`src/rtl/proc_ctrl_multi_cnt_pkg.sv`:
```
// Shared widths and helpers for the multi-channel occupancy counter.
// Optional high-water-mark feature is enabled by defining PROC_CTRL_CNT_HWM_EN.
package proc_ctrl_multi_cnt_pkg;

    function automatic int unsigned ceil_log2(input int unsigned v);
        int unsigned r;
        r = 0;
        while ((32'd1 << r) < v) r++;
        return r;
    endfunction

    // Low bit of channel ch inside a packed per-channel vector of width w.
    function automatic int unsigned slice_lo(input int unsigned ch, input int unsigned w);
        return ch * w;
    endfunction

    localparam int unsigned DEF_NCHAN  = 4;
    localparam int unsigned DEF_LIMIT  = 8;
    localparam int unsigned DEF_MAXN   = 2;
    localparam int unsigned DEF_AF_LVL = 6;
    localparam int unsigned DEF_AE_LVL = 2;
    localparam int unsigned DEF_NB     = ceil_log2(DEF_MAXN + 1);
    localparam int unsigned DEF_CB     = ceil_log2(DEF_LIMIT + 1);

endpackage

```
`src/rtl/proc_ctrl_multi_cnt_if.sv`:
```
// Packed per-channel request/status bundle between a client and the counter.
// hwm carries data only when PROC_CTRL_CNT_HWM_EN is defined.
interface proc_ctrl_multi_cnt_if
    import proc_ctrl_multi_cnt_pkg::*;
#(
    parameter int unsigned NCHAN = DEF_NCHAN,
    parameter int unsigned NB    = DEF_NB,
    parameter int unsigned CB    = DEF_CB
);
    logic [NCHAN*NB-1:0] enq_n;
    logic [NCHAN*NB-1:0] deq_n;
    logic [NCHAN-1:0]    flush;
    logic [NCHAN-1:0]    err_clr;
    logic [NCHAN*CB-1:0] count;
    logic [NCHAN-1:0]    empty;
    logic [NCHAN-1:0]    full;
    logic [NCHAN-1:0]    almost_full;
    logic [NCHAN-1:0]    almost_empty;
    logic [NCHAN-1:0]    space_ok;
    logic [NCHAN-1:0]    ovf_err;
    logic [NCHAN-1:0]    unf_err;
    logic [NCHAN*CB-1:0] hwm;

    modport master (
        output enq_n, deq_n, flush, err_clr,
        input  count, empty, full, almost_full, almost_empty,
               space_ok, ovf_err, unf_err, hwm
    );

    modport slave (
        input  enq_n, deq_n, flush, err_clr,
        output count, empty, full, almost_full, almost_empty,
               space_ok, ovf_err, unf_err, hwm
    );
endinterface

```
`src/rtl/proc_ctrl_multi_cnt_chan.sv`:
```
// One occupancy channel: saturating count, level flags, sticky errors.
// High-water mark register present only when PROC_CTRL_CNT_HWM_EN is defined.
module proc_ctrl_cnt_chan
    import proc_ctrl_multi_cnt_pkg::*;
#(
    parameter int unsigned LIMIT  = DEF_LIMIT,
    parameter int unsigned MAXN   = DEF_MAXN,
    parameter int unsigned AF_LVL = DEF_AF_LVL,
    parameter int unsigned AE_LVL = DEF_AE_LVL,
    parameter int unsigned NB     = DEF_NB,
    parameter int unsigned CB     = DEF_CB
) (
    input  logic          clk_i,
    input  logic          rst_i,
    input  logic [NB-1:0] enq_i,
    input  logic [NB-1:0] deq_i,
    input  logic          flush_i,
    input  logic          err_clr_i,
    output logic [CB-1:0] count_o,
    output logic          empty_o,
    output logic          full_o,
    output logic          almost_full_o,
    output logic          almost_empty_o,
    output logic          space_ok_o,
    output logic          ovf_err_o,
    output logic          unf_err_o,
    output logic [CB-1:0] hwm_o
);
    localparam int unsigned SW = CB + 2;

    logic [CB-1:0]        count_q, count_d;
    logic                 ovf_q, ovf_d, unf_q, unf_d;
    logic                 ovf_hit, unf_hit;
    logic signed [SW-1:0] nxt;

    always_comb begin
        nxt     = $signed(SW'(count_q)) + $signed(SW'(enq_i)) - $signed(SW'(deq_i));
        count_d = count_q;
        ovf_hit = 1'b0;
        unf_hit = 1'b0;
        if (flush_i) begin
            count_d = '0;
        end else if (nxt > $signed(SW'(LIMIT))) begin
            count_d = CB'(LIMIT);
            ovf_hit = 1'b1;
        end else if (nxt < 0) begin
            count_d = '0;
            unf_hit = 1'b1;
        end else begin
            count_d = nxt[CB-1:0];
        end
        // A fresh error outranks a simultaneous clear.
        ovf_d = ovf_hit | (ovf_q & ~err_clr_i);
        unf_d = unf_hit | (unf_q & ~err_clr_i);
    end

    always_ff @(posedge clk_i or posedge rst_i) begin
        if (rst_i) begin
            count_q <= '0;
            ovf_q   <= 1'b0;
            unf_q   <= 1'b0;
        end else begin
            count_q <= count_d;
            ovf_q   <= ovf_d;
            unf_q   <= unf_d;
        end
    end

    always_comb begin
        count_o        = count_q;
        empty_o        = (count_q == '0);
        full_o         = (count_q == CB'(LIMIT));
        almost_full_o  = (count_q >= CB'(AF_LVL));
        almost_empty_o = (count_q <= CB'(AE_LVL));
        space_ok_o     = (count_q <= CB'(LIMIT - MAXN));
        ovf_err_o      = ovf_q;
        unf_err_o      = unf_q;
    end

`ifdef PROC_CTRL_CNT_HWM_EN
    logic [CB-1:0] hwm_q, hwm_d;
    logic [CB-1:0] hwm_base;

    // err_clr restarts the mark from the current count, still tracking this cycle's update.
    always_comb begin
        hwm_base = err_clr_i ? count_q : hwm_q;
        hwm_d    = (count_d > hwm_base) ? count_d : hwm_base;
    end

    always_ff @(posedge clk_i or posedge rst_i) begin
        if (rst_i) hwm_q <= '0;
        else       hwm_q <= hwm_d;
    end

    assign hwm_o = hwm_q;
`else
    assign hwm_o = '0;
`endif

endmodule

```
`src/rtl/proc_ctrl_multi_cnt.sv`:
```
// Multi-channel occupancy counter: NCHAN independent saturating channels.
// Define PROC_CTRL_CNT_HWM_EN to enable per-channel high-water marks.
module proc_ctrl_multi_cnt
    import proc_ctrl_multi_cnt_pkg::*;
#(
    parameter int unsigned NCHAN  = DEF_NCHAN,
    parameter int unsigned LIMIT  = DEF_LIMIT,
    parameter int unsigned MAXN   = DEF_MAXN,
    parameter int unsigned AF_LVL = DEF_AF_LVL,
    parameter int unsigned AE_LVL = DEF_AE_LVL
) (
    input  logic                  clk,
    input  logic                  reset,
    proc_ctrl_multi_cnt_if.slave  bus
);
    localparam int unsigned NB = ceil_log2(MAXN + 1);
    localparam int unsigned CB = ceil_log2(LIMIT + 1);

    for (genvar i = 0; i < NCHAN; i++) begin : g_chan
        proc_ctrl_cnt_chan #(
            .LIMIT  (LIMIT),
            .MAXN   (MAXN),
            .AF_LVL (AF_LVL),
            .AE_LVL (AE_LVL),
            .NB     (NB),
            .CB     (CB)
        ) u_chan (
            .clk_i          (clk),
            .rst_i          (reset),
            .enq_i          (bus.enq_n[slice_lo(i, NB) +: NB]),
            .deq_i          (bus.deq_n[slice_lo(i, NB) +: NB]),
            .flush_i        (bus.flush[i]),
            .err_clr_i      (bus.err_clr[i]),
            .count_o        (bus.count[slice_lo(i, CB) +: CB]),
            .empty_o        (bus.empty[i]),
            .full_o         (bus.full[i]),
            .almost_full_o  (bus.almost_full[i]),
            .almost_empty_o (bus.almost_empty[i]),
            .space_ok_o     (bus.space_ok[i]),
            .ovf_err_o      (bus.ovf_err[i]),
            .unf_err_o      (bus.unf_err[i]),
            .hwm_o          (bus.hwm[slice_lo(i, CB) +: CB])
        );
    end

endmodule

```
`src/flat_wrapper.sv`:
```
// flat-port wrapper written by rule: the top's interface ports become plain ports
module proc_ctrl_multi_cnt_flat import proc_ctrl_multi_cnt_pkg::*;
#(
    parameter int unsigned NCHAN  = DEF_NCHAN,
    parameter int unsigned LIMIT  = DEF_LIMIT,
    parameter int unsigned MAXN   = DEF_MAXN,
    parameter int unsigned AF_LVL = DEF_AF_LVL,
    parameter int unsigned AE_LVL = DEF_AE_LVL
)
  (clk, reset, bus_enq_n, bus_deq_n, bus_flush, bus_err_clr, bus_count, bus_empty, bus_full, bus_almost_full, bus_almost_empty, bus_space_ok, bus_ovf_err, bus_unf_err, bus_hwm);
  proc_ctrl_multi_cnt_if #(.NCHAN(NCHAN), .NB((2)), .CB((4))) bus_i ();
  input  logic clk;
  input  logic reset;
  input wire logic [$bits(bus_i.enq_n)-1:0] bus_enq_n;
  input wire logic [$bits(bus_i.deq_n)-1:0] bus_deq_n;
  input wire logic [$bits(bus_i.flush)-1:0] bus_flush;
  input wire logic [$bits(bus_i.err_clr)-1:0] bus_err_clr;
  output wire logic [$bits(bus_i.count)-1:0] bus_count;
  output wire logic [$bits(bus_i.empty)-1:0] bus_empty;
  output wire logic [$bits(bus_i.full)-1:0] bus_full;
  output wire logic [$bits(bus_i.almost_full)-1:0] bus_almost_full;
  output wire logic [$bits(bus_i.almost_empty)-1:0] bus_almost_empty;
  output wire logic [$bits(bus_i.space_ok)-1:0] bus_space_ok;
  output wire logic [$bits(bus_i.ovf_err)-1:0] bus_ovf_err;
  output wire logic [$bits(bus_i.unf_err)-1:0] bus_unf_err;
  output wire logic [$bits(bus_i.hwm)-1:0] bus_hwm;
  assign bus_i.enq_n = bus_enq_n;
  assign bus_i.deq_n = bus_deq_n;
  assign bus_i.flush = bus_flush;
  assign bus_i.err_clr = bus_err_clr;
  assign bus_count = bus_i.count;
  assign bus_empty = bus_i.empty;
  assign bus_full = bus_i.full;
  assign bus_almost_full = bus_i.almost_full;
  assign bus_almost_empty = bus_i.almost_empty;
  assign bus_space_ok = bus_i.space_ok;
  assign bus_ovf_err = bus_i.ovf_err;
  assign bus_unf_err = bus_i.unf_err;
  assign bus_hwm = bus_i.hwm;
  proc_ctrl_multi_cnt #(.NCHAN(NCHAN), .LIMIT(LIMIT), .MAXN(MAXN), .AF_LVL(AF_LVL), .AE_LVL(AE_LVL)) u_core (.clk(clk), .reset(reset), .bus(bus_i));
endmodule
```
`config.mk`:
```
export PLATFORM = asap7
export DESIGN_NAME = proc_ctrl_multi_cnt_flat
export DESIGN_NICKNAME = d
export VERILOG_FILES = /design/src/rtl/proc_ctrl_multi_cnt_pkg.sv /design/src/rtl/proc_ctrl_multi_cnt_if.sv /design/src/rtl/proc_ctrl_multi_cnt_chan.sv /design/src/rtl/proc_ctrl_multi_cnt.sv /design/src/flat_wrapper.sv
export SDC_FILE = /design/constraint.sdc
export NUM_CORES = 1
export LEC_CHECK = 0
export BUFFER_PORTS_ARGS = -buffer_cell BUFx2_ASAP7_75t_R
export CORE_MARGIN = 1
export CORE_UTILIZATION = 40
export CORNER = TC
export CTS_CLUSTER_DIAMETER = 30
export DETAILED_ROUTE_END_ITERATION = 8
export PLACE_DENSITY = 0.68
export SLEW_MARGIN = 20
export SYNTH_ARGS = -nofsm -noshare
export SYNTH_HDL_FRONTEND = slang
export SYNTH_HIERARCHICAL = 1
export SYNTH_MINIMUM_KEEP_SIZE = 0
export SYNTH_SLANG_ARGS = --single-unit
```
`constraint.sdc`:
```
# times in ps, capacitances in fF
create_clock -name clk -period 543 [get_ports clk]
set_input_delay 108.6 -clock clk [delete_from_list [all_inputs] [get_ports clk]]
set_output_delay 108.6 -clock clk [all_outputs]
set_load 1 [all_outputs]
```
`asap7_excerpts/config.mk`:
```
# From asap7/config.mk (excerpt)
# The design's config.mk overrides what is set with ?=.
export DONT_USE_CELLS          = *x1p*_ASAP7* *xp*_ASAP7*
export DONT_USE_CELLS          += SDF* ICG*
export MIN_ROUTING_LAYER       ?= M2
export MIN_CLK_ROUTING_LAYER   ?= M4
export MAX_ROUTING_LAYER       ?= M7
```
`asap7_excerpts/tech.lef`:
```
# From asap7/lef/asap7_tech_1x_201209.lef (excerpt)
LAYER M1
  TYPE ROUTING ;
  DIRECTION VERTICAL ;
  PITCH 0.036 ;
  WIDTH 0.018 ;
END M1
LAYER M2
  TYPE ROUTING ;
  DIRECTION HORIZONTAL ;
  WIDTH 0.018 ;
  PITCH 0.045 0.036 ;
END M2
LAYER M3
  TYPE ROUTING ;
  DIRECTION VERTICAL ;
  PITCH 0.036 ;
  WIDTH 0.018 ;
END M3
LAYER M4
  TYPE ROUTING ;
  DIRECTION HORIZONTAL ;
  PITCH 0.048 ;
  WIDTH 0.024 ;
END M4
LAYER M5
  TYPE ROUTING ;
  DIRECTION VERTICAL ;
  PITCH 0.048 ;
  WIDTH 0.024 ;
END M5
LAYER M6
  TYPE ROUTING ;
  DIRECTION HORIZONTAL ;
  PITCH 0.064 ;
  WIDTH 0.032 ;
END M6
LAYER M7
  TYPE ROUTING ;
  DIRECTION VERTICAL ;
  PITCH 0.064 ;
  WIDTH 0.032 ;
  TYPE ROUTING ;
  DIRECTION VERTICAL ;
END M7
# From asap7/lef/asap7sc7p5t_28_R_1x_220121a.lef (excerpt)
SITE asap7sc7p5t
  CLASS CORE ;
  SIZE 0.054 BY 0.270 ;
END asap7sc7p5t
```
`asap7_excerpts/setRC.tcl`:
```
# From asap7/setRC.tcl (excerpt)
# Resistance in kohm and capacitance in fF, per um of wire. Final timing uses extracted values instead.
set_layer_rc -layer M2 -resistance 4.62311E-02 -capacitance 1.84542E-01
set_layer_rc -layer M3 -resistance 3.63251E-02 -capacitance 1.53955E-01
set_layer_rc -layer M4 -resistance 2.03083E-02 -capacitance 1.89434E-01
set_layer_rc -layer M5 -resistance 1.93005E-02 -capacitance 1.71593E-01
set_layer_rc -layer M6 -resistance 1.18619E-02 -capacitance 1.76146E-01
set_layer_rc -layer M7 -resistance 1.25311E-02 -capacitance 1.47030E-01
set_wire_rc -signal -resistance 3.23151E-02 -capacitance 1.73323E-01
set_wire_rc -clock -resistance 5.13971E-02 -capacitance 1.44549E-01
```
`asap7_excerpts/cells.lib`:
```
/* An excerpt, not the whole library; the values are those that the flow read. It holds, for a
   selection of cell families, the type with the most instances after synthesis (run 1). It also
   covers part of the worst setup path after synthesis (run 1). Delay tables are given for some arcs
   of that path. All files have the units and conditions of the first. Other cells, attributes and
   tables are omitted. */
/* asap7/lib/NLDM/asap7sc7p5t_INVBUF_RVT_TT_nldm_220122.lib.gz */
library (asap7sc7p5t_INVBUF_RVT_TT_nldm_211120) {
  delay_model : table_lookup;
  capacitive_load_unit (1,ff);
  leakage_power_unit : "1pW";
  time_unit : "1ps";
  voltage_unit : "1V";
  input_threshold_pct_fall : 50;
  input_threshold_pct_rise : 50;
  nom_temperature : 25;
  nom_voltage : 0.7;
  output_threshold_pct_fall : 50;
  output_threshold_pct_rise : 50;
  slew_lower_threshold_pct_fall : 10;
  slew_lower_threshold_pct_rise : 10;
  slew_upper_threshold_pct_fall : 90;
  slew_upper_threshold_pct_rise : 90;
  operating_conditions (PVT_0P7V_25C) {
    process : 1;
    temperature : 25;
    voltage : 0.7;
  }
  lu_table_template (delay_template_7x7_x1) {
    variable_1 : input_net_transition;
    variable_2 : total_output_net_capacitance;
  }
  cell (BUFx2_ASAP7_75t_R) {
    area : 0.0729;
    leakage_power () {
      value : 136.426;
    }
    pin (Y) {
      direction : output;
      function : "A";
      max_capacitance : 92.16;
    }
    pin (A) {
      direction : input;
      capacitance : 0.534279;
    }
  }
  cell (INVx1_ASAP7_75t_R) {
    area : 0.04374;
    leakage_power () {
      value : 51.1588;
    }
    pin (Y) {
      direction : output;
      function : "!A";
      max_capacitance : 46.08;
      timing () {
        related_pin : "A";
        timing_sense : negative_unate;
        timing_type : combinational;
        cell_fall (delay_template_7x7_x1) {
          index_1 ("5, 10, 20, 40, 80, 160, 320");
          index_2 ("0.72, 1.44, 2.88, 5.76, 11.52, 23.04, 46.08");
          values ( \
            "6.00518, 8.39622, 13.0781, 22.4237, 41.1426, 78.379, 153.031", \
            "7.71302, 10.1596, 14.8368, 24.1492, 42.761, 80.0613, 154.617", \
            "10.1061, 13.3743, 18.4017, 27.697, 46.399, 83.5346, 158.105", \
            "13.269, 17.8226, 24.5832, 35.049, 53.655, 90.7296, 165.181", \
            "17.3575, 23.7179, 33.1966, 47.1425, 68.0362, 105.158, 179.514", \
            "22.5185, 31.2389, 44.3655, 63.7283, 92.1292, 134.491, 208.906", \
            "28.6074, 40.4989, 58.5851, 85.3283, 124.678, 182.428, 267.697" \
          );
        }
      }
    }
    pin (A) {
      direction : input;
      capacitance : 0.619928;
    }
  }
}
/* asap7/lib/NLDM/asap7sc7p5t_SEQ_RVT_TT_nldm_220123.lib */
library (asap7sc7p5t_SEQ_RVT_TT_nldm_220123) {
  cell (DFFASRHQNx1_ASAP7_75t_R) {
    area : 0.37908;
    leakage_power () {
      value : 288.555;
    }
    pin (QN) {
      direction : output;
      function : "IQN";
      max_capacitance : 46.08;
    }
    pin (CLK) {
      direction : input;
      capacitance : 0.462899;
    }
    pin (D) {
      direction : input;
      capacitance : 0.561679;
    }
    pin (RESETN) {
      direction : input;
      capacitance : 0.73979;
    }
    pin (SETN) {
      direction : input;
      capacitance : 1.07945;
    }
    ff (IQN,IQNN) {
      clear : "!SETN";
      clocked_on : "CLK";
      next_state : "!D";
      preset : "!RESETN";
    }
  }
}
/* asap7/lib/NLDM/asap7sc7p5t_SIMPLE_RVT_TT_nldm_211120.lib.gz */
library (asap7sc7p5t_SIMPLE_RVT_TT_nldm_211120) {
  lu_table_template (delay_template_7x7_x1) {
    variable_1 : input_net_transition;
    variable_2 : total_output_net_capacitance;
  }
  cell (AND2x2_ASAP7_75t_R) {
    area : 0.08748;
    leakage_power () {
      value : 149.786;
    }
    pin (Y) {
      direction : output;
      function : "(A * B)";
      max_capacitance : 92.16;
    }
    pin (A) {
      direction : input;
      capacitance : 0.483326;
    }
    pin (B) {
      direction : input;
      capacitance : 0.526322;
    }
  }
  cell (FAx1_ASAP7_75t_R) {
    area : 0.20412;
    leakage_power () {
      value : 212.189;
    }
    pin (CON) {
      direction : output;
      function : "(!A * !B) + (!A * !CI) + (!B * !CI)";
      max_capacitance : 46.08;
    }
    pin (SN) {
      direction : output;
      function : "(A * B * !CI) + (A * !B * CI) + (!A * B * CI) + (!A * !B * !CI)";
      max_capacitance : 46.08;
    }
    pin (A) {
      direction : input;
      capacitance : 1.82696;
    }
    pin (B) {
      direction : input;
      capacitance : 1.99671;
    }
    pin (CI) {
      direction : input;
      capacitance : 1.49446;
    }
  }
  cell (OR3x1_ASAP7_75t_R) {
    area : 0.08748;
    pin (Y) {
      direction : output;
      function : "(A) + (B) + (C)";
      max_capacitance : 46.08;
      timing () {
        related_pin : "B";
        timing_sense : positive_unate;
        timing_type : combinational;
        cell_fall (delay_template_7x7_x1) {
          index_1 ("5, 10, 20, 40, 80, 160, 320");
          index_2 ("0.72, 1.44, 2.88, 5.76, 11.52, 23.04, 46.08");
          values ( \
            "27.4302, 31.0292, 36.947, 47.2419, 66.3424, 103.807, 178.462", \
            "28.5706, 32.1562, 38.094, 48.3869, 67.5059, 104.964, 179.622", \
            "30.9661, 34.5532, 40.4876, 50.7821, 69.9154, 107.366, 182.025", \
            "35.4464, 39.0772, 45.0603, 55.3883, 74.5117, 111.955, 186.613", \
            "42.1911, 46.0072, 52.2006, 62.8343, 82.1971, 119.682, 194.327", \
            "52.2049, 56.285, 62.7755, 73.5906, 93.0974, 131.046, 205.641", \
            "67.7803, 72.1708, 79.2073, 90.3937, 110.074, 147.822, 223.104" \
          );
        }
      }
    }
    pin (A) {
      direction : input;
      capacitance : 0.591509;
    }
    pin (B) {
      direction : input;
      capacitance : 0.553062;
    }
    pin (C) {
      direction : input;
      capacitance : 0.553348;
    }
  }
}
```
=== After elaboration in Yosys (flattened, before gate mapping) ===
Index checks and enable logic that the tools add are counted.

* Register bits after elaboration: 24
* Logic and storage cells: 100

* Add/sub/neg operators: 8
* Magnitude comparators: 20
* Eq/ne operators: 4
* Multiplexer cells: 32
* Bitwise logic cells: 20
* Reduce and logical (&&, ||, !) cells: 4

{| class="wikitable"
|+ Operators with widths
! operator !! number
|-
| $mux W4 || 12
|-
| $gt A6 B5 Y1 const B || 4
|-
| $lt A6 B1 Y1 const B || 4
|-
| $sub A5 B2 Y6 || 4
|-
| $add A4 B2 Y5 || 4
|-
| $mux W1 || 20
|-
| $eq A4 B4 Y1 const B || 4
|-
| $ge A4 B3 Y1 const B || 4
|-
| $le A4 B2 Y1 const B || 4
|-
| $le A4 B3 Y1 const B || 4
|-
| $logic_not A4 Y1 || 4
|-
| $and A1 B1 Y1 || 8
|-
| $or A1 B1 Y1 || 8
|-
| $not A1 Y1 || 4
|}

=== Longest topological paths before layout ===
Gate-level depths: netlist (run 1).

* Depth in word-level cells: 7
* Depth in mapped cells: 10
* Mapped depth without buffers: 10

=== Hierarchy ===
The synthesis (run 1) kept the hierarchy.

{| class="wikitable"
|+ Modules (own cells, without submodules)
! module !! instances !! cells each !! area each (µm²) !! seq. area each (µm²)
|-
| proc_ctrl_cnt_chan || 4 || 55 || 6.707 || 2.274
|}

=== Worst setup path after synthesis (run 1) ===
No wires, ideal clock.

* Path kind: input -> register
* Start point: input port bus_enq_n[1]
* End point: register u_core.g_chan[0].u_chan.count_q[2]
* Library setup time: 21.4 ps
* Data arrival time: 365.0 ps
* Data required time: 521.6 ps
* Slack: 156.6 ps
* Cell stages on the path: 10
* Path buffers: 0
* Cells stage by stage: INVx1 FAx1 INVx1 FAx1 INVx1 FAx1 INVx1 OR3x1 AOI22x1 AND3x1

* Cells in the longest elaborated chain, start to end: 6
* Elaborated cells between the ends (all ways): 7
* Classes of those cells: add/sub: 2; order compare: 2; mux: 3

{| class="wikitable"
|+ Ends and longest elaborated chain
! what !! RTL line !! source
|-
| start: declaration || flat_wrapper.sv:14 || <nowiki>input wire logic [$bits(bus_i.enq_n)-1:0] bus_enq_n;</nowiki>
|-
| $add A4 B2 Y5 (*) || proc_ctrl_multi_cnt_chan.sv:37 || <nowiki>nxt = $signed(SW'(count_q)) + $signed(SW'(enq_i)) - $signed(SW'(deq_i));</nowiki>
|-
| $sub A5 B2 Y6 (*) || proc_ctrl_multi_cnt_chan.sv:37 ||
|-
| $lt A6 B1 Y1 || proc_ctrl_multi_cnt_chan.sv:46 || <nowiki>end else if (nxt < 0) begin</nowiki>
|-
| $mux W4 || proc_ctrl_multi_cnt_chan.sv:46 ||
|-
| $mux W4 (*) || proc_ctrl_multi_cnt_chan.sv:43 || <nowiki>end else if (nxt > $signed(SW'(LIMIT))) begin</nowiki>
|-
| $mux W4 (*) || proc_ctrl_multi_cnt_chan.sv:41 || <nowiki>if (flush_i) begin</nowiki>
|-
| via u_core.g_chan[0].u_chan.count_d[2] || proc_ctrl_multi_cnt_chan.sv:31 || <nowiki>logic [CB-1:0] count_q, count_d;</nowiki>
|-
| end signal: assignment || proc_ctrl_multi_cnt_chan.sv:63 || <nowiki>count_q <= count_d;</nowiki>
|-
| end: declaration || proc_ctrl_multi_cnt_chan.sv:31 ||
|}

Mark *: on every way through the listed nets, which the timed path passes. The rest lies on a longest branch.

=== Worst setup path after layout (run 1) ===
* Start point: register u_core.g_chan[0].u_chan.count_q[1]
* End point: register u_core.g_chan[0].u_chan.count_q[0]

* Cells in the longest elaborated chain, start to end: 6
* Elaborated cells between the ends (all ways): 7
* Classes of those cells: add/sub: 2; order compare: 2; mux: 3

{| class="wikitable"
|+ Ends and longest elaborated chain
! what !! RTL line
|-
| $add A4 B2 Y5 (*) || proc_ctrl_multi_cnt_chan.sv:37
|-
| $sub A5 B2 Y6 (*) || proc_ctrl_multi_cnt_chan.sv:37
|-
| $lt A6 B1 Y1 || proc_ctrl_multi_cnt_chan.sv:46
|-
| $mux W4 || proc_ctrl_multi_cnt_chan.sv:46
|-
| $mux W4 (*) || proc_ctrl_multi_cnt_chan.sv:43
|-
| $mux W4 (*) || proc_ctrl_multi_cnt_chan.sv:41
|-
| via u_core.g_chan[0].u_chan.count_d[0] || proc_ctrl_multi_cnt_chan.sv:31
|}

Marked as above.

=== The excerpt's cells in the synthesized netlist (run 1) ===
{| class="wikitable"
|+ Instances and area
! library cell !! number !! area (µm²)
|-
| INVx1 || 52 || 2.274
|-
| DFFASRHQNx1 || 24 || 9.098
|-
| AND2x2 || 16 || 1.400
|-
| BUFx2 || 16 || 1.166
|-
| FAx1 || 12 || 2.449
|-
| OR3x1 || 8 || 0.700
|-
| other types (17) || 92 || 9.739
|-
| total || 220 || 26.827
|}

=== Cell delays on the worst setup path before layout (run 1) ===
No wires, ideal clock.

* Path kind: input -> register
* Input arrival: 108.6 ps

{| class="wikitable"
|+ Arc by arc
! library cell !! arc !! transitions !! slew at the input (ps) !! load (fF) !! cell delay (ps)
|-
| INVx1 || A -> Y || fall -> rise || 0.0 || 1.82 || 9.6
|-
| FAx1 || A -> CON || rise -> fall || 17.8 || 1.09 || 20.3
|-
| FAx1 || CON -> SN || fall -> rise || 35.3 || 0.62 || 19.8
|-
| INVx1 || A -> Y || rise -> fall || 39.2 || 2.00 || 20.2
|-
| FAx1 || B -> CON || fall -> rise || 22.5 || 1.15 || 29.4
|-
| INVx1 || A -> Y || rise -> fall || 41.5 || 2.55 || 23.3
|-
| FAx1 || B -> CON || fall -> rise || 26.2 || 2.18 || 38.9
|-
| INVx1 || A -> Y || rise -> fall || 59.9 || 0.55 || 14.0
|-
| OR3x1 || B -> Y || fall -> fall || 16.2 || 1.43 || 33.6
|-
| AOI22x1 || A1 -> Y || fall -> rise || 17.6 || 1.70 || 19.8
|-
| AND3x1 || B -> Y || rise -> rise || 29.6 || 0.56 || 27.4
|}

* Data arrival time: 365.0 ps
* Data required time: 521.6 ps
* Slack: 156.6 ps

==> results.cfg, run 1 <==
[status]
outcome = completed

[floorplanning]
die_h_um = 10.19
coreArea_um2 = 66.05
die_area_um2 = 103.8
chipWidth_um = 10.19
io_pins = 86
start_util = 0.4062
rows = 30

[yosys]
synthArstFlopShare = 1.000
yosysSeqAreaShare = 0.3391
synth_top_area_frac = 0.3391
synth.largest_area_cell = DFFASRHQNx1
yosysWarnings = 37
synthMostInstantiatedCell = INVx1
yosys-top-cells-count = INVx1, DFFASRHQNx1, AND2x2, AND3x1, BUFx2
ys.flop_type = DFFASRHQNx1
synthTopCellsByArea = DFFASRHQNx1, FAx1, INVx1
postSynthCellCount = 220
netlist_area_um2 = 26.83
avgSynthCellArea_um2 = 0.1219
ys_types = 23
ys_ff_latch = 24

[clock_tree]
post-cts-setup-buffer-count = 0
clock_sinks = 24
h-tree-depth = 1
clockBufferDepth = 2
clkLatencyLatePin_ps = 48
tritoncts = done
hold_buffers = 0
cts_resized = 0
cts_buffers = 3
ctsRootBufferMaster = BUFx2
clkSlewWorstSetupHoldPaths_ps = 41

[pwr]
p_seq_frac = 0.263
switchingPower_mw = 0.1622
p_comb_frac = 0.678
powerDensity_mw_per_mm2 = 11040
p_int_mw = 0.2145
swShare = 0.4305
clockPowerShare = 0.059
p_leak_nw = 21.87
vdd_drop_max_mv = 1.611
p_total_mw = 0.3768

[timing]
finalCriticalPeriod_ps = 376.2
hold_viol_final = 0
fin_ws_ps = 166.8
fin_tns_setup_ps = 0
slew_viol_final = 0
period_share = 0.6928
rsz0062_at_grt = no
slew-limit-headroom = 0.7850
worst_pin_slew_ps = 68.81
holdWs_ps = 65.09
finClkSkew_ps = 3.614
max_freq_mhz = 2658
setup_viol_count_final = 0

[setup_path]
r2r_end = u_core/g_chan[0].u_chan/count_o[0]
cp_slowest_cell = DFFASRHQNx1
critPathKind = reg2reg
worstPathRequired_ps = 580
critPathCaptureType = flip-flop
start_kind = flip-flop
r2r-start = u_core/g_chan[0].u_chan/count_o[1]
crit_arrival_ps = 413
worst-r2r-cell-count = 9
path_buf_inv = 3
cp_max_fo = 6
cpPeakStageDelay_ps = 88
rrSetupSlack_ps = 167
cp_top_family = adder cells
cp_cell_sequence = FAx1, INVx1, FAx1, INVx1, FAx1, INVx1, OR3x1, AOI22x1, AND3x1

[global_route]
grt_max_degree = 15
grt_overflow_total = 0
grt_pass1_vias = 1922
track_usage = 0.05957
grt_pass1_wl_um = 803

[cells_and_area]
drive_above_1_share = 0.3786
areaGrowthSynthToFinish_pct = 27.23
antenna_cells = 0
finalInstanceArea_um2 = 34.13
fin_nets = 348

[drt]
routed_wire_length_per_instance_um = 1.339
first_pass_iters = 4
viasPerCell = 5.537
routed_wl_um = 494
via_count = 2043
drt-initial-drc-count = 59
antenna_left = 0
drcViolationCount = 0

[flow_run]
max_cap_violations = 0

[placement]
gp_congestion = 0.5953
place_area_um2 = 33.84
dp_hpwl_um = 438.7
io_buffers = 69
place_ws_ps = 123.2

[worst_hold_path]
hold_path.class = in2async
## power groups by stage
stage | combinational, mW | clock [mW] | sequential (mW)
detailed placement | 0.257 | 0 | 0.101
global placement | 0.256 | 0 | 0.101
global route | 0.270 | 0.0244 | 0.102
CTS | 0.258 | 0.0228 | 0.0995
floorplan | 0.194 | 0 | 0.0959
finish | 0.255 | 0.0222 | 0.0992
## registers in the layout (all words and copies together) (netlist names)
register and count:
u_core/g_chan.u_chan/count_o 16, u_core/g_chan.u_chan/ovf_err_o 4, u_core/g_chan.u_chan/unf_err_o 4
## area by class of cell
class / count / area, um^2
Timing Repair Buffer: 69 / 5.030
Sequential cell: 24 / 9.098
Fill cell: 367 / 31.92
Multi-Input combinational cell: 116 / 13.71
Clock buffer: 3 / 0.2187
Tap cell: 60 / 1.750
Inverter: 56 / 2.508
Tie cell: 40 / 1.750
Clock inverter: 1 / 0.07290
## worst max path at each step
stage | depth (start not counted) | from | to
finish | 9 | u_core/g_chan[0].u_chan/count_o[1] | u_core/g_chan[0].u_chan/count_o[0]
global route | 9 | u_core/g_chan[0].u_chan/count_o[1] | u_core/g_chan[0].u_chan/count_o[2]
CTS | 9 | u_core/g_chan[0].u_chan/count_o[1] | u_core/g_chan[0].u_chan/count_o[0]
detailed placement | 11 | bus_enq_n[1] | u_core/g_chan[0].u_chan/count_o[0]
global placement | 11 | bus_enq_n[3] | u_core/g_chan[1].u_chan/count_o[2]
floorplan | 10 | bus_enq_n[1] | u_core/g_chan[0].u_chan/count_o[2]
## worst reg2reg max path, stage by stage (launching register included)
cell         delay, ps
DFFASRHQNx1         88
FAx1                55
INVx1               22
FAx1                32
INVx1               24
FAx1                42
INVx1               15
OR3x1               35
AOI22x1             21
AND3x1              29
## through the flow
| stage | utilization | std cells |
|---|---|---|
| after floorplan | - | 252 |
| after global placement | 0.5124 | 365 |
| after detailed placement | 0.5124 | 365 |
| after CTS | 0.5168 | 369 |
| after global routing | 0.5168 | 369 |
| final | 0.5168 | 369 |
## layout by cell type, fill, tap and decap left out, drive strengths merged
master	synthesis	layout
AO21	4	4
OA211	4	4
TIEHI	4	24
DFFASRHQN	24	24
OR4	4	4
OR3	8	8
XOR2	8	8
AOI22	4	4
OA21	4	4
AND4	12	12
AO32	4	4
AO22	8	8
NOR2	4	4
FA	12	12
AND2	16	16
XNOR2	4	4
NAND2	4	4
AND3	16	16
TIELO	4	16
INV	56	57
BUF	16	72
## kinds of logic (layout without fill, tap and decap cells)
group	after synthesis	after routing	synth area share
AND/OR/NAND/NOR	64	64	0.2217
buffers and inverters	72	129	0.1370
flip-flops	24	24	0.3391
AO/OA/AOI/OAI	28	28	0.1239
adder cells (fa/ha/maj)	12	12	0.09130
XOR/XNOR	12	12	0.07391
other	8	40	0.01304
## layer usage
| layer | global-route usage | part of all wire | wire, um | up-vias |
|---|---|---|---|---|
| M1 | - | - | - | 795 |
| M2 | 0.1263 | 0.36 | 180 | 1083 |
| M3 | 0.1105 | 0.45 | 222 | 127 |
| M4 | 0.02984 | 0.12 | 58 | 38 |
| M5 | 0.02771 | 0.067 | 33 | 0 |
| M6 | 0 | 0 | 0 | 0 |
| M7 | 0 | 0 | 0 | - |
No activity file was read; power rests on OpenSTA's default activity.
==> inputs of run 2 (changes only) <==
--- a/config.mk
+++ b/config.mk
@@ -5,13 +5,14 @@
 export SDC_FILE = /design/constraint.sdc
 export NUM_CORES = 1
 export LEC_CHECK = 0
+export ABC_AREA = 1
 export BUFFER_PORTS_ARGS = -buffer_cell BUFx2_ASAP7_75t_R
 export CORE_MARGIN = 1
 export CORE_UTILIZATION = 40
 export CORNER = TC
 export CTS_CLUSTER_DIAMETER = 30
 export DETAILED_ROUTE_END_ITERATION = 8
-export PLACE_DENSITY = 0.68
+export PLACE_DENSITY = 0.66
 export SLEW_MARGIN = 20
 export SYNTH_ARGS = -nofsm -noshare
 export SYNTH_HDL_FRONTEND = slang
==> constraint.sdc (replaced) <==
# times in ps, capacitances in fF
create_clock -name clk -period 390 [get_ports clk]
set_input_delay 78 -clock clk [delete_from_list [all_inputs] [get_ports clk]]
set_output_delay 78 -clock clk [all_outputs]
set_load 1 [all_outputs]
==> results.cfg, run 2 <==
[status]
outcome = completed

[clock_tree]
ctsRootBufferMaster = BUFx2
clock_sinks = 24
clkSlewWorstSetupHoldPaths_ps = 38
cts_resized = 0
tritoncts = done
cts_buffers = 3
hold_buffers = 0
h-tree-depth = 1
clkLatencyLatePin_ps = 47
clockBufferDepth = 2

[floorplanning]
io_pins = 86
die_h_um = 11.06
start_util = 0.4086
chipWidth_um = 11.06
rows = 33
coreArea_um2 = 80.35
die_area_um2 = 122.3

[drt]
drcViolationCount = 0
drt-initial-drc-count = 6
antenna_left = 0
first_pass_iters = 3
routed_wl_um = 564
routed_wire_length_per_instance_um = 1.195
viasPerCell = 4.943
via_count = 2333

[yosys]
synth-compound-area-share = 0.1226
synth_comb_area_leader = simple AND/OR/NAND/NOR gates
ys.flop_type = DFFASRHQNx1
yosysWarnings = 37
ys_types = 22
avgSynthCellArea_um2 = 0.1124
ys_ff_latch = 24
yosys.area_share.simple = 0.3144
netlist_area_um2 = 32.83
yosys-top-cells-count = INVx1, NAND2x1, DFFASRHQNx1, NOR2x1, AND2x2
synth.largest_area_cell = DFFASRHQNx1
postSynthCellCount = 292
synth_top_area_frac = 0.2771
yosysSeqAreaShare = 0.2771
synthTopCellsByArea = DFFASRHQNx1, INVx1, FAx1
synth_xor_area_frac = 0.04263
synthArstFlopShare = 1.000
synthMostInstantiatedCell = INVx1
yosys.area_share.adder = 0.07460

[pwr]
p_seq_frac = 0.198
p_comb_frac = 0.760
clockPowerShare = 0.042
vdd_drop_max_mv = 2.803
swShare = 0.4583
p_int_mw = 0.3656
switchingPower_mw = 0.3093
p_leak_nw = 30.89
powerDensity_mw_per_mm2 = 15850
p_total_mw = 0.6750

[global_route]
track_usage = 0.05840
grt_pass1_vias = 2381
grt_max_degree = 13
grt_overflow_total = 0
grt_pass1_wl_um = 969

[cells_and_area]
seqCellArea_um2 = 9.098
antenna_cells = 0
drive_above_1_share = 0.3892
post-route-util = 0.5298
areaGrowthSynthToFinish_pct = 29.66
mostFrequentLayoutCell = BUFx2
fin_nets = 446
final_cell_mix = BUFx2, INVx1, NAND2x1
largest_reg_flops = 16
fill_cells = 483
multi_input_area_um2 = 18.20

[setup_path]
worstPathRequired_ps = 425
crit_arrival_ps = 410
start_kind = flip-flop
critPathKind = reg2reg
critPathCaptureType = flip-flop
cp_max_fo = 4

[placement]
dp_hpwl_um = 522.3
gp_congestion = 0.5520
io_buffers = 69
place_ws_ps = -23.41

[timing]
finalCriticalPeriod_ps = 375.0
holdWs_ps = 37.98
setup_viol_count_final = 0
fin_tns_setup_ps = 0
fin_ws_ps = 15.02
max_freq_mhz = 2667
finClkSkew_ps = 0.7422
slew-limit-headroom = 0.7561
hold_viol_final = 0
period_share = 0.9615
slew_viol_final = 0
rsz0062_at_grt = yes
worst_pin_slew_ps = 78.06

[worst_hold_path]
hold_path.class = in2async

[flow_run]
max_cap_violations = 0
## run 2: per-layer routing
layer	GRT usage	vias to the layer above	share of wire	wire (um)
M1	-	970	-	-
M5	0.01877	0	0.062	35
M2	0.1211	1208	0.37	211
M7	0	-	0	0
M6	0	0	0	0
M3	0.1226	108	0.49	276
M4	0.02201	47	0.069	39
## run 2: what timing repair did
| item | CTS | global route |
|---|---|---|
| endpoints found under the setup margin | 2 | 10 |
| pin swaps | 0 | 20 |
| setup buffers | 1 | 3 |
| cloned | 0 | 0 |
## run 2: kinds of logic (layout without fill, tap and decap cells)
family,Yosys count,count (layout)
compound gates,36,36
xor+xnor,8,8
fa+ha+maj,12,12
buf+inv,100,182
flops,24,24
other cells,8,40
simple gates,104,104
## run 2: worst paths after layout
| check | startpoint | end | slack, ps | cells after the start |
|---|---|---|---|---|
| min | reset | u_core/g_chan[3].u_chan/count_o[3] | 38 | 2 |
| max | u_core/g_chan[3].u_chan/count_o[1] | u_core/g_chan[3].u_chan/ovf_err_o | 15 | 11 |
| max in group asynchronous | reset | u_core/g_chan[2].u_chan/count_o[2] | 331 | 2 |
| max reg2reg | u_core/g_chan[3].u_chan/count_o[1] | u_core/g_chan[3].u_chan/ovf_err_o | 15 | 11 |
| min in group clk | bus_err_clr[0] | u_core/g_chan[0].u_chan/ovf_err_o | 47 | 4 |
| min reg2reg | u_core/g_chan[1].u_chan/unf_err_o | u_core/g_chan[1].u_chan/unf_err_o | 69 | 2 |
## run 2: power by group through the flow
stage / sequential [mW] / combinational, mW / clock (mW)
floorplan: 0.141 / 0.353 / 0
global placement: 0.140 / 0.502 / 0
detailed placement: 0.140 / 0.505 / 0
CTS: 0.137 / 0.510 / 0.0293
global route: 0.136 / 0.543 / 0.0306
finish: 0.134 / 0.513 / 0.0281
## run 2: through the flow
| step | instance area (um^2) | instances |
|---|---|---|
| 4_1_cts | 42.25 | 469 |
| 6_report | 42.57 | 472 |
| 2_1_floorplan | 34.23 | 324 |
| 3_5_place_dp | 41.95 | 465 |
| 3_3_place_gp | 41.95 | 465 |
| 5_1_grt | 42.57 | 472 |
## run 2: critical path, cell delays in order (launching register included)
cell and delay [ps]:
DFFASRHQNx1 83, FAx1 60, INVx1 20, FAx1 27, INVx2 17, FAx1 50
OR2x2 32, AOI21x1 10, OAI21x1 14, NAND2x2 15, BUFx3 21, OAI21x1 11
## run 2: cell type report
type,instances,share of cell area
tie,40,0.04110
multi-input combinational,160,0.4274
sequential,24,0.2137
clock buffer,3,0.005137
inverter,84,0.09452
timing repair buffer,95,0.1729
tap,66,0.04521
==> inputs of run 3 (changes only) <==
--- a/config.mk
+++ b/config.mk
@@ -7,12 +7,13 @@
 export LEC_CHECK = 0
 export ABC_AREA = 1
 export BUFFER_PORTS_ARGS = -buffer_cell BUFx2_ASAP7_75t_R
+export CORE_ASPECT_RATIO = 0.9
 export CORE_MARGIN = 1
 export CORE_UTILIZATION = 40
 export CORNER = TC
 export CTS_CLUSTER_DIAMETER = 30
 export DETAILED_ROUTE_END_ITERATION = 8
-export PLACE_DENSITY = 0.66
+export PLACE_DENSITY = 0.71
 export SLEW_MARGIN = 20
 export SYNTH_ARGS = -nofsm -noshare
 export SYNTH_HDL_FRONTEND = slang
==> results.cfg, run 3 (synthesis gave the netlist of run 2 again) <==
[placement]
dp_hpwl_um = 536.2
io_buffers = 69
gp_congestion = 0.5185

[setup_path]
critPathCaptureType = flip-flop
r2r-start = u_core/g_chan[3].u_chan/count_o[1]
cp_cell_sequence = FAx1, INVx1, FAx1, INVx2, FAx1, OR2x2, AOI21x1, OAI21x1, NAND2x2, AND2x4
cp_top_family = adder cells
crit_arrival_ps = 417
rrSetupSlack_ps = 9
cp_slowest_cell = DFFASRHQNx1
path_buf_inv = 2
cp_max_fo = 4
worstPathRequired_ps = 426
cpPeakStageDelay_ps = 81
crit_end = u_core/g_chan[3].u_chan/count_o[1]
start_kind = flip-flop
critical_path.startpoint = u_core/g_chan[3].u_chan/count_o[1]
worst-r2r-cell-count = 10
critPathKind = reg2reg
cp_common_cell = FAx1
crit_cells = 10
r2r_end = u_core/g_chan[3].u_chan/count_o[1]

[cells_and_area]
antenna_cells = 0
drive_above_1_share = 0.3892
largest_reg_flops = 16
mostFrequentLayoutCell = BUFx2
fin_nets = 446
areaGrowthSynthToFinish_pct = 29.31
final_cell_mix = BUFx2, INVx1, NAND2x1

[drt]
drcViolationCount = 0
routed_wire_length_per_instance_um = 1.248
drt-initial-drc-count = 15
antenna_left = 0
routed_wl_um = 584
viasPerCell = 5.058
first_pass_iters = 2
via_count = 2367

[timing]
slew-limit-headroom = 0.7582
worst_pin_slew_ps = 77.39
setup_viol_count_final = 0
holdWs_ps = 37.70
finalCriticalPeriod_ps = 381.3
slew_viol_final = 0
rsz0062_at_grt = yes
max_freq_mhz = 2623
period_share = 0.9777
finClkSkew_ps = 1.116
hold_viol_final = 0
fin_tns_setup_ps = 0

[pwr]
p_total_mw = 0.6749
vdd_drop_max_mv = 3.264
swShare = 0.4587
clockPowerShare = 0.041
p_int_mw = 0.3653
switchingPower_mw = 0.3096
powerDensity_mw_per_mm2 = 15900
p_seq_frac = 0.197
p_leak_nw = 30.84
p_comb_frac = 0.761

[floorplanning]
start_util = 0.4128
rows = 31
die_h_um = 10.60
chipWidth_um = 11.55
coreArea_um2 = 79.55
die_area_um2 = 122.4
io_pins = 86

[global_route]
grt_pass1_vias = 2459
grt_max_degree = 13
grt_overflow_total = 0
track_usage = 0.06188
grt_pass1_wl_um = 1026

[clock_tree]
post-cts-setup-buffer-count = 0
cts_resized = 0
tritoncts = done
hold_buffers = 0
clkLatencyLatePin_ps = 48
clockBufferDepth = 2
clock_sinks = 24
cts_buffers = 3
clkSlewWorstSetupHoldPaths_ps = 37
h-tree-depth = 1
ctsRootBufferMaster = BUFx2

[worst_hold_path]
hold_path.class = in2async

[status]
outcome = completed

[flow_run]
max_cap_violations = 0
==> run 3: layout make-up <==
cell class / count / area [um^2]
Sequential cell: 24 / 9.098
Inverter: 84 / 4.024
Tap cell: 62 / 1.808
Multi-Input combinational cell: 160 / 18.20
Fill cell: 476 / 37.09
Tie cell: 40 / 1.750
Timing Repair Buffer: 95 / 7.363
Clock buffer: 3 / 0.2187
==> run 3: power by group through the flow <==
stage	Combinational, mW	Sequential, mW	Clock [mW]
floorplan	0.353	0.141	0
global placement	0.504	0.138	0
detailed placement	0.508	0.139	0
CTS	0.510	0.136	0.0290
global route	0.544	0.136	0.0304
finish	0.514	0.133	0.0279
==> run 3: worst min path at each step <==
stage                                         endpoint  slack, ps  cells past startpoint
detailed placement   u_core/g_chan[2].u_chan/unf_err_o         71                      2
CTS                  u_core/g_chan[2].u_chan/unf_err_o         38                      2
global placement     u_core/g_chan[0].u_chan/unf_err_o         71                      2
finish               u_core/g_chan[3].u_chan/ovf_err_o         38                      2
global route        u_core/g_chan[2].u_chan/count_o[0]         38                      2
floorplan           u_core/g_chan[0].u_chan/count_o[0]         70                      1
==> run 3: per-layer routing <==
| layer | GRT usage | vias up | share of wire | wire length [um] |
|---|---|---|---|---|
| M7 | 0 | - | 0 | 0 |
| M6 | 0 | 0 | 0 | 0 |
| M5 | 0.01894 | 0 | 0.060 | 35 |
| M4 | 0.02106 | 44 | 0.098 | 57 |
| M3 | 0.1295 | 123 | 0.49 | 285 |
| M2 | 0.1312 | 1230 | 0.35 | 206 |
| M1 | - | 970 | - | - |
==> run 3: through the flow <==
| step | instances | worst slack, ps | instance area [um^2] | utilization |
|---|---|---|---|---|
| 6_report | 468 | 8.687 | 42.46 | 0.5337 |
| 5_1_grt | 468 | -11.58 | 42.46 | 0.5337 |
| 4_1_cts | 465 | 1.080 | 42.14 | 0.5297 |
| 3_5_place_dp | 462 | -21.67 | 41.92 | 0.5269 |
| 3_3_place_gp | 462 | -20.92 | 41.92 | 0.5269 |
| 2_1_floorplan | 324 | 11.89 | 34.23 | - |
